**src/rtl/gpio_input_irq.sv**
```systemverilog
// -----------------------------------------------------------------------------
// gpio_input_irq
//
// Purpose:
//   Samples WIDTH asynchronous input pins, qualifies them into a "stable"
//   value, detects rising/falling edges of that stable value and latches
//   enabled edges into a PENDING register that drives a level interrupt.
//
// Register map (address[3:2]):
//   0 DATA    RO   stable pin value
//   1 RISE_EN RW   per-pin rising-edge enable
//   2 FALL_EN RW   per-pin falling-edge enable
//   3 PENDING R/W1C latched edge events
//
// Bus handshake: single-cycle strobes with no wait states. read_data is
//   combinational and valid in the same cycle read=1 (0 otherwise); a write
//   takes effect at the rising edge where write=1. A read in the same cycle as
//   a write returns the pre-write contents.
//
// Ports:
//   clk        clock, all state on rising edge
//   rst_n      synchronous active-low reset
//   read       bus read strobe
//   write      bus write strobe
//   address    register select (only bits [3:2] decoded)
//   write_data write payload
//   read_data  register read value, zero-extended
//   pins       asynchronous external inputs
//   irq        OR of PENDING, driven purely from registers
//
// Configuration:
//   GPIO_INPUT_DEBOUNCE_EN  when defined, a pin must differ from the stable
//   value for DEBOUNCE_CYCLES consecutive synchronized samples before stable
//   follows it. When undefined, stable follows the synchronizer every cycle.
// -----------------------------------------------------------------------------
module gpio_input_irq #(
    parameter int WIDTH           = 20,
    parameter int DEBOUNCE_CYCLES = 4
) (
    input  logic             clk,
    input  logic             rst_n,
    input  logic             read,
    input  logic             write,
    input  logic [31:0]      address,
    input  logic [31:0]      write_data,
    output logic [31:0]      read_data,
    input  logic [WIDTH-1:0] pins,
    output logic             irq
);

    logic [WIDTH-1:0] sync1;
    logic [WIDTH-1:0] sync2;
    logic [WIDTH-1:0] stable;
    logic [WIDTH-1:0] stable_nxt;
    logic [WIDTH-1:0] rise_en;
    logic [WIDTH-1:0] fall_en;
    logic [WIDTH-1:0] pending;
    logic [WIDTH-1:0] rise_evt;
    logic [WIDTH-1:0] fall_evt;
    logic [WIDTH-1:0] pend_set;
    logic [WIDTH-1:0] pend_clr;
    logic [1:0]       reg_sel;
    logic             wr_rise;
    logic             wr_fall;
    logic             wr_pend;

    assign reg_sel = address[3:2];
    assign wr_rise = write && (reg_sel == 2'd1);
    assign wr_fall = write && (reg_sel == 2'd2);
    assign wr_pend = write && (reg_sel == 2'd3);

    // Two-flop synchronizer: nothing downstream ever looks at pins directly.
    always_ff @(posedge clk) begin
        if (!rst_n) begin
            sync1 <= '0;
            sync2 <= '0;
        end else begin
            sync1 <= pins;
            sync2 <= sync1;
        end
    end

`ifdef GPIO_INPUT_DEBOUNCE_EN
    localparam logic [7:0] CNT_MAX = 8'(DEBOUNCE_CYCLES - 1);

    logic [7:0] cnt     [WIDTH];
    logic [7:0] cnt_nxt [WIDTH];

    // The counter measures how long sync2 has disagreed with stable. Any
    // agreement restarts it, so a pulse shorter than DEBOUNCE_CYCLES samples
    // never reaches CNT_MAX and is dropped.
    always_comb begin
        stable_nxt = stable;
        for (int i = 0; i < WIDTH; i++) begin
            cnt_nxt[i] = 8'd0;
            if (sync2[i] != stable[i]) begin
                if (cnt[i] == CNT_MAX) begin
                    stable_nxt[i] = sync2[i];
                end else begin
                    cnt_nxt[i] = cnt[i] + 8'd1;
                end
            end
        end
    end

    always_ff @(posedge clk) begin
        for (int i = 0; i < WIDTH; i++) begin
            if (!rst_n) begin
                cnt[i] <= 8'd0;
            end else begin
                cnt[i] <= cnt_nxt[i];
            end
        end
    end
`else
    assign stable_nxt = sync2;
`endif

    // Edges are taken from the upcoming stable value so that PENDING sets on
    // the same clock edge that stable changes.
    assign rise_evt = ~stable & stable_nxt;
    assign fall_evt = stable & ~stable_nxt;
    assign pend_set = (rise_evt & rise_en) | (fall_evt & fall_en);
    assign pend_clr = wr_pend ? write_data[WIDTH-1:0] : '0;

    always_ff @(posedge clk) begin
        if (!rst_n) begin
            stable  <= '0;
            rise_en <= '0;
            fall_en <= '0;
            pending <= '0;
        end else begin
            stable <= stable_nxt;
            if (wr_rise) begin
                rise_en <= write_data[WIDTH-1:0];
            end
            if (wr_fall) begin
                fall_en <= write_data[WIDTH-1:0];
            end
            // Clear first, then OR in new events: a set on the same edge wins.
            pending <= (pending & ~pend_clr) | pend_set;
        end
    end

    assign irq = |pending;

    always_comb begin
        read_data = '0;
        if (read) begin
            case (reg_sel)
                2'd0:    read_data[WIDTH-1:0] = stable;
                2'd1:    read_data[WIDTH-1:0] = rise_en;
                2'd2:    read_data[WIDTH-1:0] = fall_en;
                default: read_data[WIDTH-1:0] = pending;
            endcase
        end
    end

    // Address bits outside [3:2] and payload bits above WIDTH are don't-care.
    logic unused_bits;
    assign unused_bits = ^{address[31:4], address[1:0], write_data[31:WIDTH]};

endmodule

```
**config.mk**
```make
export PLATFORM = asap7
export DESIGN_NAME = gpio_input_irq
export DESIGN_NICKNAME = d
export VERILOG_FILES = /design/src/rtl/gpio_input_irq.sv
export SDC_FILE = /design/constraint.sdc
export NUM_CORES = 1
export LEC_CHECK = 0
export ABC_CLOCK_PERIOD_IN_PS = 150
export BUFFER_PORTS_ARGS = -buffer_cell BUFx2_ASAP7_75t_R
export CAP_MARGIN = 0
export CORE_MARGIN = 0.75
export CORE_UTILIZATION = 38
export CORNER = BC
export DETAILED_ROUTE_END_ITERATION = 12
export PLACE_DENSITY = 0.71
export SLEW_MARGIN = 10
export SYNTH_ARGS = -nofsm -noshare
export SYNTH_HDL_FRONTEND = slang
export SYNTH_SLANG_ARGS = --single-unit
```
**constraint.sdc**
```tcl
# times in ps, capacitances in fF
create_clock -name clk -period 150 [get_ports clk]
set_clock_uncertainty 10 [all_clocks]
set_input_delay 7.5 -clock clk [delete_from_list [all_inputs] [get_ports clk]]
set_output_delay 7.5 -clock clk [all_outputs]
set_load 1 [all_outputs]
```
==> key figures, run 1 <==
Status
  – Status: finished, violations left
  – Failing checks: negative setup slack

Synth
  – Cell count after synthesis: 611
  – Register area share after synthesis: 43.8%
  – Synthesis-stage register bit count: 120
  – Primary FF master, synth: DFFHQNx1
  – Synth Cell Area: 79.9 µm²
  – Most numerous cell in the Yosys netlist: DFFHQNx1
  – Area fraction of the dominant cell type after synthesis: 43.8%
  – Synth area leader: DFFHQNx1
  – Avg Cell Area, Syn: between 0.1 and 0.15 µm²
  – Unique masters post-synth: 18
  – Ys async rst share: 0%
  – Top cells by area, synth: DFFHQNx1 (44%), OA211x2 (12%), AND2x2 (6.6%)
  – Ys Warns: 1
  – Synth cell count leaders: DFFHQNx1 (120), INVx1 (103), OA211x2 (80), AND2x2 (60)

Place
  – DP HPWL: 994 µm
  – Final Wtd Congestion: between 0.5 and 0.6
  – Place WS: 4.72 ps
  – Port Buffers: 66

Power and ir drop
  – Combinational share of power: between 10% and 20%
  – Leak: approximately 73 nW
  – Cell internal pwr: 2.38 mW
  – Reg power frac: 42.2%
  – Power density cells: 28100 nW/µm²
  – Clock Power Share: 43.6%
  – P_sw: 0.679 mW
  – Worst vdd ir: roughly 8.5 mV
  – Switching Share: between 20 and 25%

Route
  – DR top layer: M5
  – DR DRC count: 0
  – M4 WL: 123 µm
  – Antenna Nets Post-Route: 0
  – Wirelength per Cell: approximately 1.6 µm
  – Pre-antenna DRT Iters: 4
  – 1st-iter DRT viols: around 210
  – Final wirelength: around 1600 µm
  – Wl on M2: ~600 µm
  – M3 wire length: roughly 830 µm
  – DR vias: around 6300
  – Post-DR vias/cell: 6.12

Timing
  – Final Hold Vio Count: 0
  – # setup viols final: 21
  – Setup WS post-layout: -49.6 ps
  – Final Critical Period: 200 ps
  – Worst-Margin Slew: roughly 80 ps
  – TNS Setup: -832 ps
  – Slew Limit Fails: 0
  – Ratio of final minimum period to clock period: 133%
  – Achievable Freq: about 5000 MHz
  – RSZ-0062 raised after global routing: yes
  – Worst slew margin: 75.1%

CTS
  – H-tree lvl count: 4
  – Buffer depth of the longest clock path: 2
  – Clock tree from TritonCTS: built
  – Root buffer cell: BUFx4
  – CTS clk-pin slew, worst paths: 11 ps
  – Worst-Skew Late Latency: roughly 64 ps
  – CTS sink count: 120
  – CTS buffer count: 17

Floorplan
  – Row cnt: 53
  – Chip width: 16.0 µm
  – Boundary pin count: 121
  – Die area: 256 µm²
  – Chip height: around 16 µm
  – Starting Density: about 39%
  – Core Region: 207 µm²

Critical path
  – Crit Path Max Fanout: 2
  – WP data required: 133 ps
  – Crit. End Element: output pin
  – Crit Path Category: reg2out
  – Critical Path AT: approximately 180 ps
  – CP Launch Type: register

GRT
  – Global-route wire length before repair: approximately 2600 µm
  – Grt ovf: 0
  – Vias in the first global route: 5784
  – GR Util All Layers: 7.77%
  – Largest net degree at the start of global routing: 61

Cells and area
  – Share of layout cells above drive strength 1: 58.2%
  – Antenna diodes: 0
  – Filler cell count: 1062
  – Multi-input combinational cell area: roughly 35 µm²
  – FF+latch area: approximately 35 µm²
  – Synth-to-Final Area Change: 36.0%
  – Final nets: 998

Job
  – Max Cap Violations: 0

Hold path
  – Hold Path Class: in2reg
[worst paths after layout]
kind	startpoint	endpoint	slack, ps	depth (start not counted)
setup / recovery	pending[1]$_SDFF_PN0_	irq	-50	4
hold / removal	address[3]	rise_en[18]$_SDFFE_PN0P_	3	4
setup reg to reg	pending[19]$_SDFF_PN0_	pending[19]$_SDFF_PN0_	1	7
hold reg to reg	sync1[2]$_SDFF_PN0_	stable_nxt[2]$_SDFF_PN0_	29	2
[kinds of logic after synthesis]
family,share of synthesized area (%)
buffers and inverters,12.1
flip-flops,43.8
AND/OR/NAND/NOR,21.4
AO/OA/AOI/OAI,22.6
other,0.0548
[cell type report]
| cell class | count | area share, % |
|---|---|---|
| multi-input cells | 331 | 32.5 |
| flip-flops and latches | 120 | 32.2 |
| repair buffers | 325 | 23.2 |
| clock buffers | 30 | 4.55 |
| inverters | 103 | 4.15 |
| well taps | 106 | 2.85 |
| tie cells | 12 | 0.483 |
[cell usage in the layout (no fill, tap or decap)]
master,count
AND2x2,60
AND3x1,43
AND4x1,4
AND5x2,1
AOI21x1,20
BUFx10,16
BUFx12,2
BUFx2,259
BUFx3,61
BUFx4,1
BUFx4f,7
BUFx6f,9
DFFHQNx1,120
INVx1,103
NAND2x1,42
NOR2x1,1
OA211x2,80
OA21x2,20
OA31x2,20
OR3x1,20
OR4x1,20
TIELOx1,12
[power by group through the flow]
stage               clock [mW]  sequential [mW]  combinational, mW
CTS                       1.34             1.29              0.404
detailed placement           0             1.32              0.314
finish                    1.33             1.29              0.435
global placement             0             1.32              0.313
floorplan                    0             1.32              0.252
global route              1.39             1.29              0.455
[repair_timing]
action                     4_1_cts  5_1_grt
gates resized for setup         22        2
hold endpoints to repair       120       31
hold buffers                   163       49
setup buffers                   19        5
pin swaps                       41       30
setup endpoints to repair       21       21
[worst max-delay path, cell delays in order, from the launching register on]
cell      delay [ps]
DFFHQNx1          41
AND4x1            27
AND5x2            27
NAND2x1            8
BUFx3             13
[metrics by stage]
step | std cells | cell area [µm²] | total power, mW | hold WS (ps) | util [%]
floorplan | 622 | 80.3 | 1.57 | -0.347 | -
global placement | 761 | 85.6 | 1.63 | 11.3 | 41.3
detailed placement | 761 | 85.6 | 1.64 | 11.3 | 41.3
CTS | 973 | 105 | 3.04 | -19.3 | 50.5
global route | 1027 | 109 | 3.14 | 2.41 | 52.5
finish | 1027 | 109 | 3.06 | 2.83 | 52.5
[routing by layer]
metal | track usage (%) | vias to the layer above
M7 | 0 | -
M6 | 0 | 0
M4 | 2.03 | 77
M1 | - | 2622
M2 | 16.9 | 3261
M3 | 15.9 | 329
M5 | 3.05 | 0
[sequential cells by signal, indices dropped and copies added (netlist names)]
register / flops
fall_en: 20
pending: 20
rise_en: 20
stable: 20
stable_nxt: 20
sync1: 20
No activity file was read; power rests on OpenSTA's default activity.
==> inputs of run 2 (changes only) <==
--- a/config.mk
+++ b/config.mk
@@ -9,10 +9,10 @@
 export BUFFER_PORTS_ARGS = -buffer_cell BUFx2_ASAP7_75t_R
 export CAP_MARGIN = 0
 export CORE_MARGIN = 0.75
-export CORE_UTILIZATION = 38
+export CORE_UTILIZATION = 56
 export CORNER = BC
 export DETAILED_ROUTE_END_ITERATION = 12
-export PLACE_DENSITY = 0.71
+export PLACE_DENSITY = 0.93
 export SLEW_MARGIN = 10
 export SYNTH_ARGS = -nofsm -noshare
 export SYNTH_HDL_FRONTEND = slang
==> run 2 against run 1 <==
  * Worst hold slack worse by 1.4 ps
  * Critical path depth is 1 higher
  * The flow still finishes with violations (negative setup slack)
  * Register-to-register slack worse by 5 ps
  * Final cell count is 2.0% lower
  * Utilization is 25 points higher
  * Global-route usage is 6.4 points higher
  * Sequential cell count stayed put
  * Sequential share of layout area is 0.14 points lower
==> key figures, run 2 (synthesized netlist as in run 1, its figures left out) <==
Status
  – Status: finished, violations left
  – Failing checks: negative setup slack

Route
  – 1st-iter DRT viols: 194
  – Wirelength per Cell: between 2 and 2.5 µm
  – DR vias: 7193
  – Post-DR vias/cell: 7.15
  – Pre-antenna DRT Iters: 7
  – Final wirelength: 2260 µm
  – DR DRC count: 0
  – Antenna Nets Post-Route: 0

GRT
  – Largest net degree at the start of global routing: 51
  – Vias in the first global route: 6513
  – Grt ovf: 0
  – Global-route wire length before repair: 3200 µm
  – GR Util All Layers: about 14%

Floorplan
  – Starting Density: 56.3%
  – Chip height: 13.4 µm
  – Core Region: approximately 140 µm²
  – Die area: 181 µm²
  – Row cnt: 44
  – Boundary pin count: 121
  – Chip width: about 13 µm

Power and ir drop
  – Power density cells: 30800 nW/µm²
  – Worst vdd ir: 10.2 mV
  – Total power: around 3.4 mW
  – Leak: 74.1 nW

Critical path
  – Critical Path AT: 185 ps
  – CP Launch Type: register
  – Crit Path Max Fanout: 2
  – Crit Path Category: reg2out
  – Crit. End Element: output pin
  – WP data required: 133 ps

Cells and area
  – Final nets: 995
  – Synth-to-Final Area Change: 36.6%
  – Post-Layout Cell Count: between 1000 and 1500
  – Share of layout cells above drive strength 1: approximately 58%
  – Most common cell after layout, fill and taps aside: BUFx2
  – Most frequent cells in the layout: BUFx2 (256), DFFHQNx1 (120), INVx1 (103)
  – Antenna diodes: 0

Timing
  – Final Hold Vio Count: 0
  – RSZ-0062 raised after global routing: yes
  – Slew Limit Fails: 0
  – Setup WS post-layout: -52.7 ps
  – Worst slew margin: 79.2%
  – Final Critical Period: just over 200 ps
  – Worst-Margin Slew: 66.6 ps
  – # setup viols final: 22
  – TNS Setup: -899 ps
  – Achievable Freq: 4930 MHz
  – Ratio of final minimum period to clock period: 135%

Place
  – Place WS: 2.25 ps
  – Port Buffers: 66
  – Final Wtd Congestion: 0.560
  – DP HPWL: 963 µm
  – Inst Count DP: 741

CTS
  – Clock tree from TritonCTS: built
  – Root buffer cell: BUFx4
  – CTS clk-pin slew, worst paths: 11 ps
  – CTS buffer count: 17
  – Worst-Skew Late Latency: about 63 ps
  – Buffer depth of the longest clock path: 2
  – CTS sink count: between 100 and 150
  – H-tree lvl count: 4

Job
  – Max Cap Violations: 0

Hold path
  – Hold Path Class: in2reg
run 2: final timing paths:
path | cells after the start | start | end | slack [ps]
worst max-delay path | 5 | pending[8]$_SDFF_PN0_ | read_data[8] | -53
worst min-delay path | 5 | write_data[13] | rise_en[13]$_SDFFE_PN0P_ | 1
worst max register to register | 7 | pending[8]$_SDFF_PN0_ | pending[8]$_SDFF_PN0_ | -4
worst min register to register | 2 | sync1[15]$_SDFF_PN0_ | stable_nxt[15]$_SDFF_PN0_ | 30
run 2: per-layer routing:
layer	up-vias	track usage (%)	wire [µm]
M3	826	30.9	1150
M4	141	4.24	317
M1	2616	-	-
M2	3602	28.7	663
M7	-	0	5
M5	4	5.02	126
M6	4	0	1
run 2: stage by stage:
step	hold slack [ps]	cell area, µm²	utilization (%)
after detailed placement	11.3	85.3	60.2
final	1.47	109	77.0
after floorplan	-0.347	80.3	-
after global placement	11.2	85.3	60.2
after global routing	0.683	109	77.0
after CTS	-17.8	105	73.9
run 2: area by class of cell:
class                   instances  area [µm²]
inverters                     103        4.51
flip-flops and latches        120        35.0
repair buffers                322        25.4
tie cells                      12       0.525
fillers                       470        32.7
clock inverters                 2       0.146
clock buffers                  28        5.83
multi-input cells             331        35.2
well taps                      88        2.57
run 2: timing repair:
item	CTS	global route
gates resized for setup	21	3
pin swaps	24	17
hold endpoints to repair	120	38
endpoints found under the setup margin	21	21
hold buffers	159	53
setup buffers	18	5
run 2: report_power, final:
group,internal (mW),total [mW],switching (mW)
logic,0.250,0.455,0.205
registers,1.26,1.29,0.0283
clock network,1.09,1.61,0.520
run 2: critical path: stages (launching register included):
cell and delay, ps:
DFFHQNx1 41, BUFx3 17, NAND2x1 7, OA211x2 27, OA21x2 17, BUFx3 13
==> inputs of run 3 (changes only) <==
--- a/config.mk
+++ b/config.mk
@@ -7,12 +7,12 @@
 export LEC_CHECK = 0
 export ABC_CLOCK_PERIOD_IN_PS = 150
 export BUFFER_PORTS_ARGS = -buffer_cell BUFx2_ASAP7_75t_R
-export CAP_MARGIN = 0
 export CORE_MARGIN = 0.75
 export CORE_UTILIZATION = 56
 export CORNER = BC
 export DETAILED_ROUTE_END_ITERATION = 12
 export PLACE_DENSITY = 0.93
+export REMOVE_ABC_BUFFERS = 1
 export SLEW_MARGIN = 10
 export SYNTH_ARGS = -nofsm -noshare
 export SYNTH_HDL_FRONTEND = slang
==> run 3 against run 2 <==
  * The flow still finishes with violations (negative setup slack)
  * First-iteration DRC count fell by 24%
  * Final area up 0.28%
  * Combinational power is 3% lower
  * Maximum frequency grew 1.8%
  * Critical path type unchanged
  * Register-to-register slack better by 8 ps
  * Setup slack improved by 3.6 ps
==> key figures, run 3 (synthesized netlist as in run 1, its figures left out) <==
Route
  – Final wirelength: 1840 µm
  – M3 wire length: 997 µm
  – Wirelength per Cell: 1.81 µm
  – Wl on M2: between 500 and 600 µm
  – DR vias: roughly 6700
  – Pre-antenna DRT Iters: 4
  – 1st-iter DRT viols: 147
  – Antenna Nets Post-Route: 0
  – DR DRC count: 0
  – Post-DR vias/cell: 6.61
  – M4 WL: between 200 and 250 µm

Power and ir drop
  – Power density cells: 30200 nW/µm²
  – Worst vdd ir: 12.9 mV
  – Leak: 74.3 nW

Critical path
  – CP Buf/Inv Count: 2
  – CP peak stage delay: 40 ps
  – Crit path max-delay family: compound AO/OA/AOI/OAI gates
  – CP cell instances: BUFx3, NAND2x1, OA211x2, OA21x2, BUFx3
  – Crit. End Element: output pin
  – Critical Path AT: 182 ps
  – WP data required: 133 ps
  – Crit Path Max Fanout: 2
  – Crit path top cell by count: BUFx3
  – CP Launch Type: register
  – Crit Path Category: reg2out
  – Slowest cell on crit path: DFFHQNx1

CTS
  – Worst-Skew Late Latency: 61 ps
  – Root buffer cell: BUFx4
  – H-tree lvl count: 4
  – CTS sink count: 120
  – CTS buffer count: 17
  – Clock tree from TritonCTS: built
  – Buffer depth of the longest clock path: 2
  – CTS clk-pin slew, worst paths: between 10 and 15 ps

Place
  – Port Buffers: 66
  – Post-place instance area: 85.6 µm²
  – DP HPWL: 1040 µm
  – Final Wtd Congestion: 0.562
  – Inst Count DP: between 700 and 800

Cells and area
  – Design Area, Final: ~110 µm²
  – Share of layout cells above drive strength 1: 58.4%
  – Synth-to-Final Area Change: 37.0%
  – Most common cell after layout, fill and taps aside: BUFx2
  – Antenna diodes: 0
  – Most frequent cells in the layout: BUFx2 (257), DFFHQNx1 (120), INVx1 (103)
  – Final nets: 1003
  – Filler cell count: 555
  – Final Util: 77.2%
  – Post-Layout Cell Count: 1016

Timing
  – Worst slew margin: about 75%
  – Final Hold Vio Count: 0
  – RSZ-0062 raised after global routing: yes
  – Achievable Freq: 5020 MHz
  – Worst-Margin Slew: 78.7 ps
  – Setup WS post-layout: -49.2 ps
  – Slew Limit Fails: 0
  – # setup viols final: 21
  – Final Critical Period: 199 ps
  – Ratio of final minimum period to clock period: 133%

Floorplan
  – Boundary pin count: 121
  – Chip width: 13.4 µm
  – Starting Density: about 56%
  – Die area: 181 µm²
  – Core Region: approximately 140 µm²
  – Chip height: 13.4 µm
  – Row cnt: 44

GRT
  – Global-route wire length before repair: 2850 µm
  – Largest net degree at the start of global routing: 49
  – Grt ovf: 0
  – Vias in the first global route: 6359
  – GR Util All Layers: 12.5%

Job
  – Max Cap Violations: 0

Hold path
  – Hold Path Class: in2reg

Status
  – Failing checks: negative setup slack
  – Status: finished, violations left
-- run 3: final cells by class --
class                           count  area (µm²)  area share (%)
Clock buffer                       30        5.82            5.32
Tie cell                           12       0.525           0.480
Tap cell                           88        2.57            2.35
Clock inverter                      2       0.146           0.133
Timing Repair Buffer              330        25.7            23.5
Sequential cell                   120        35.0            32.0
Inverter                          103        4.51            4.12
Multi-Input combinational cell    331        35.2            32.1
-- run 3: stage by stage --
stage / hold slack (ps) / setup WS, ps / power (mW) / setup TNS, ps
after floorplan: -0.347 / -11.6 / 1.50 / -232
after global placement: 11.2 / -0.641 / 1.63 / -1.53
after detailed placement: 11.3 / -0.871 / 1.64 / -3.99
after CTS: -18.5 / -51.3 / 3.27 / -833
after global routing: 0.759 / -56.5 / 3.37 / -972
final: 0.696 / -49.2 / 3.31 / -849
-- run 3: per-layer routing --
metal | global-route usage (%) | part of all wire, % | vias to the layer above
M7 | 0 | 0 | -
M6 | 0 | 0 | 0
M5 | 3.62 | 2.8 | 0
M4 | 4.37 | 13 | 83
M3 | 28.1 | 54 | 494
M2 | 24.1 | 30 | 3505
M1 | - | - | 2634
-- run 3: worst min-delay path, stage by stage --
cell and delay (ps):
BUFx2 15, INVx1 10, AND3x1 15, BUFx3 15, OA211x2 21
-- run 3: worst paths after layout --
kind,startpoint,endpoint,slack (ps),cells past startpoint
max,pending[0]$_SDFF_PN0_,read_data[0],-49,5
min,address[2],fall_en[4]$_SDFFE_PN0P_,0.7,5
max reg2reg,pending[16]$_SDFF_PN0_,pending[16]$_SDFF_PN0_,4,6
min reg2reg,sync1[14]$_SDFF_PN0_,stable_nxt[14]$_SDFF_PN0_,28,2
-- run 3: repair_timing --
item | CTS | global route
hold buffers | 161 | 47
setup buffers | 20 | 7
setup endpoints to repair | 21 | 21
gates resized for setup | 21 | 0
hold endpoints to repair | 120 | 37
pin swaps | 24 | 19
cloned | 0 | 0
-- run 3: power breakdown --
group	switching, mW	internal, mW	total [mW]
Combinational	0.193	0.248	0.442
Clock	0.506	1.07	1.58
Sequential	0.0252	1.26	1.29
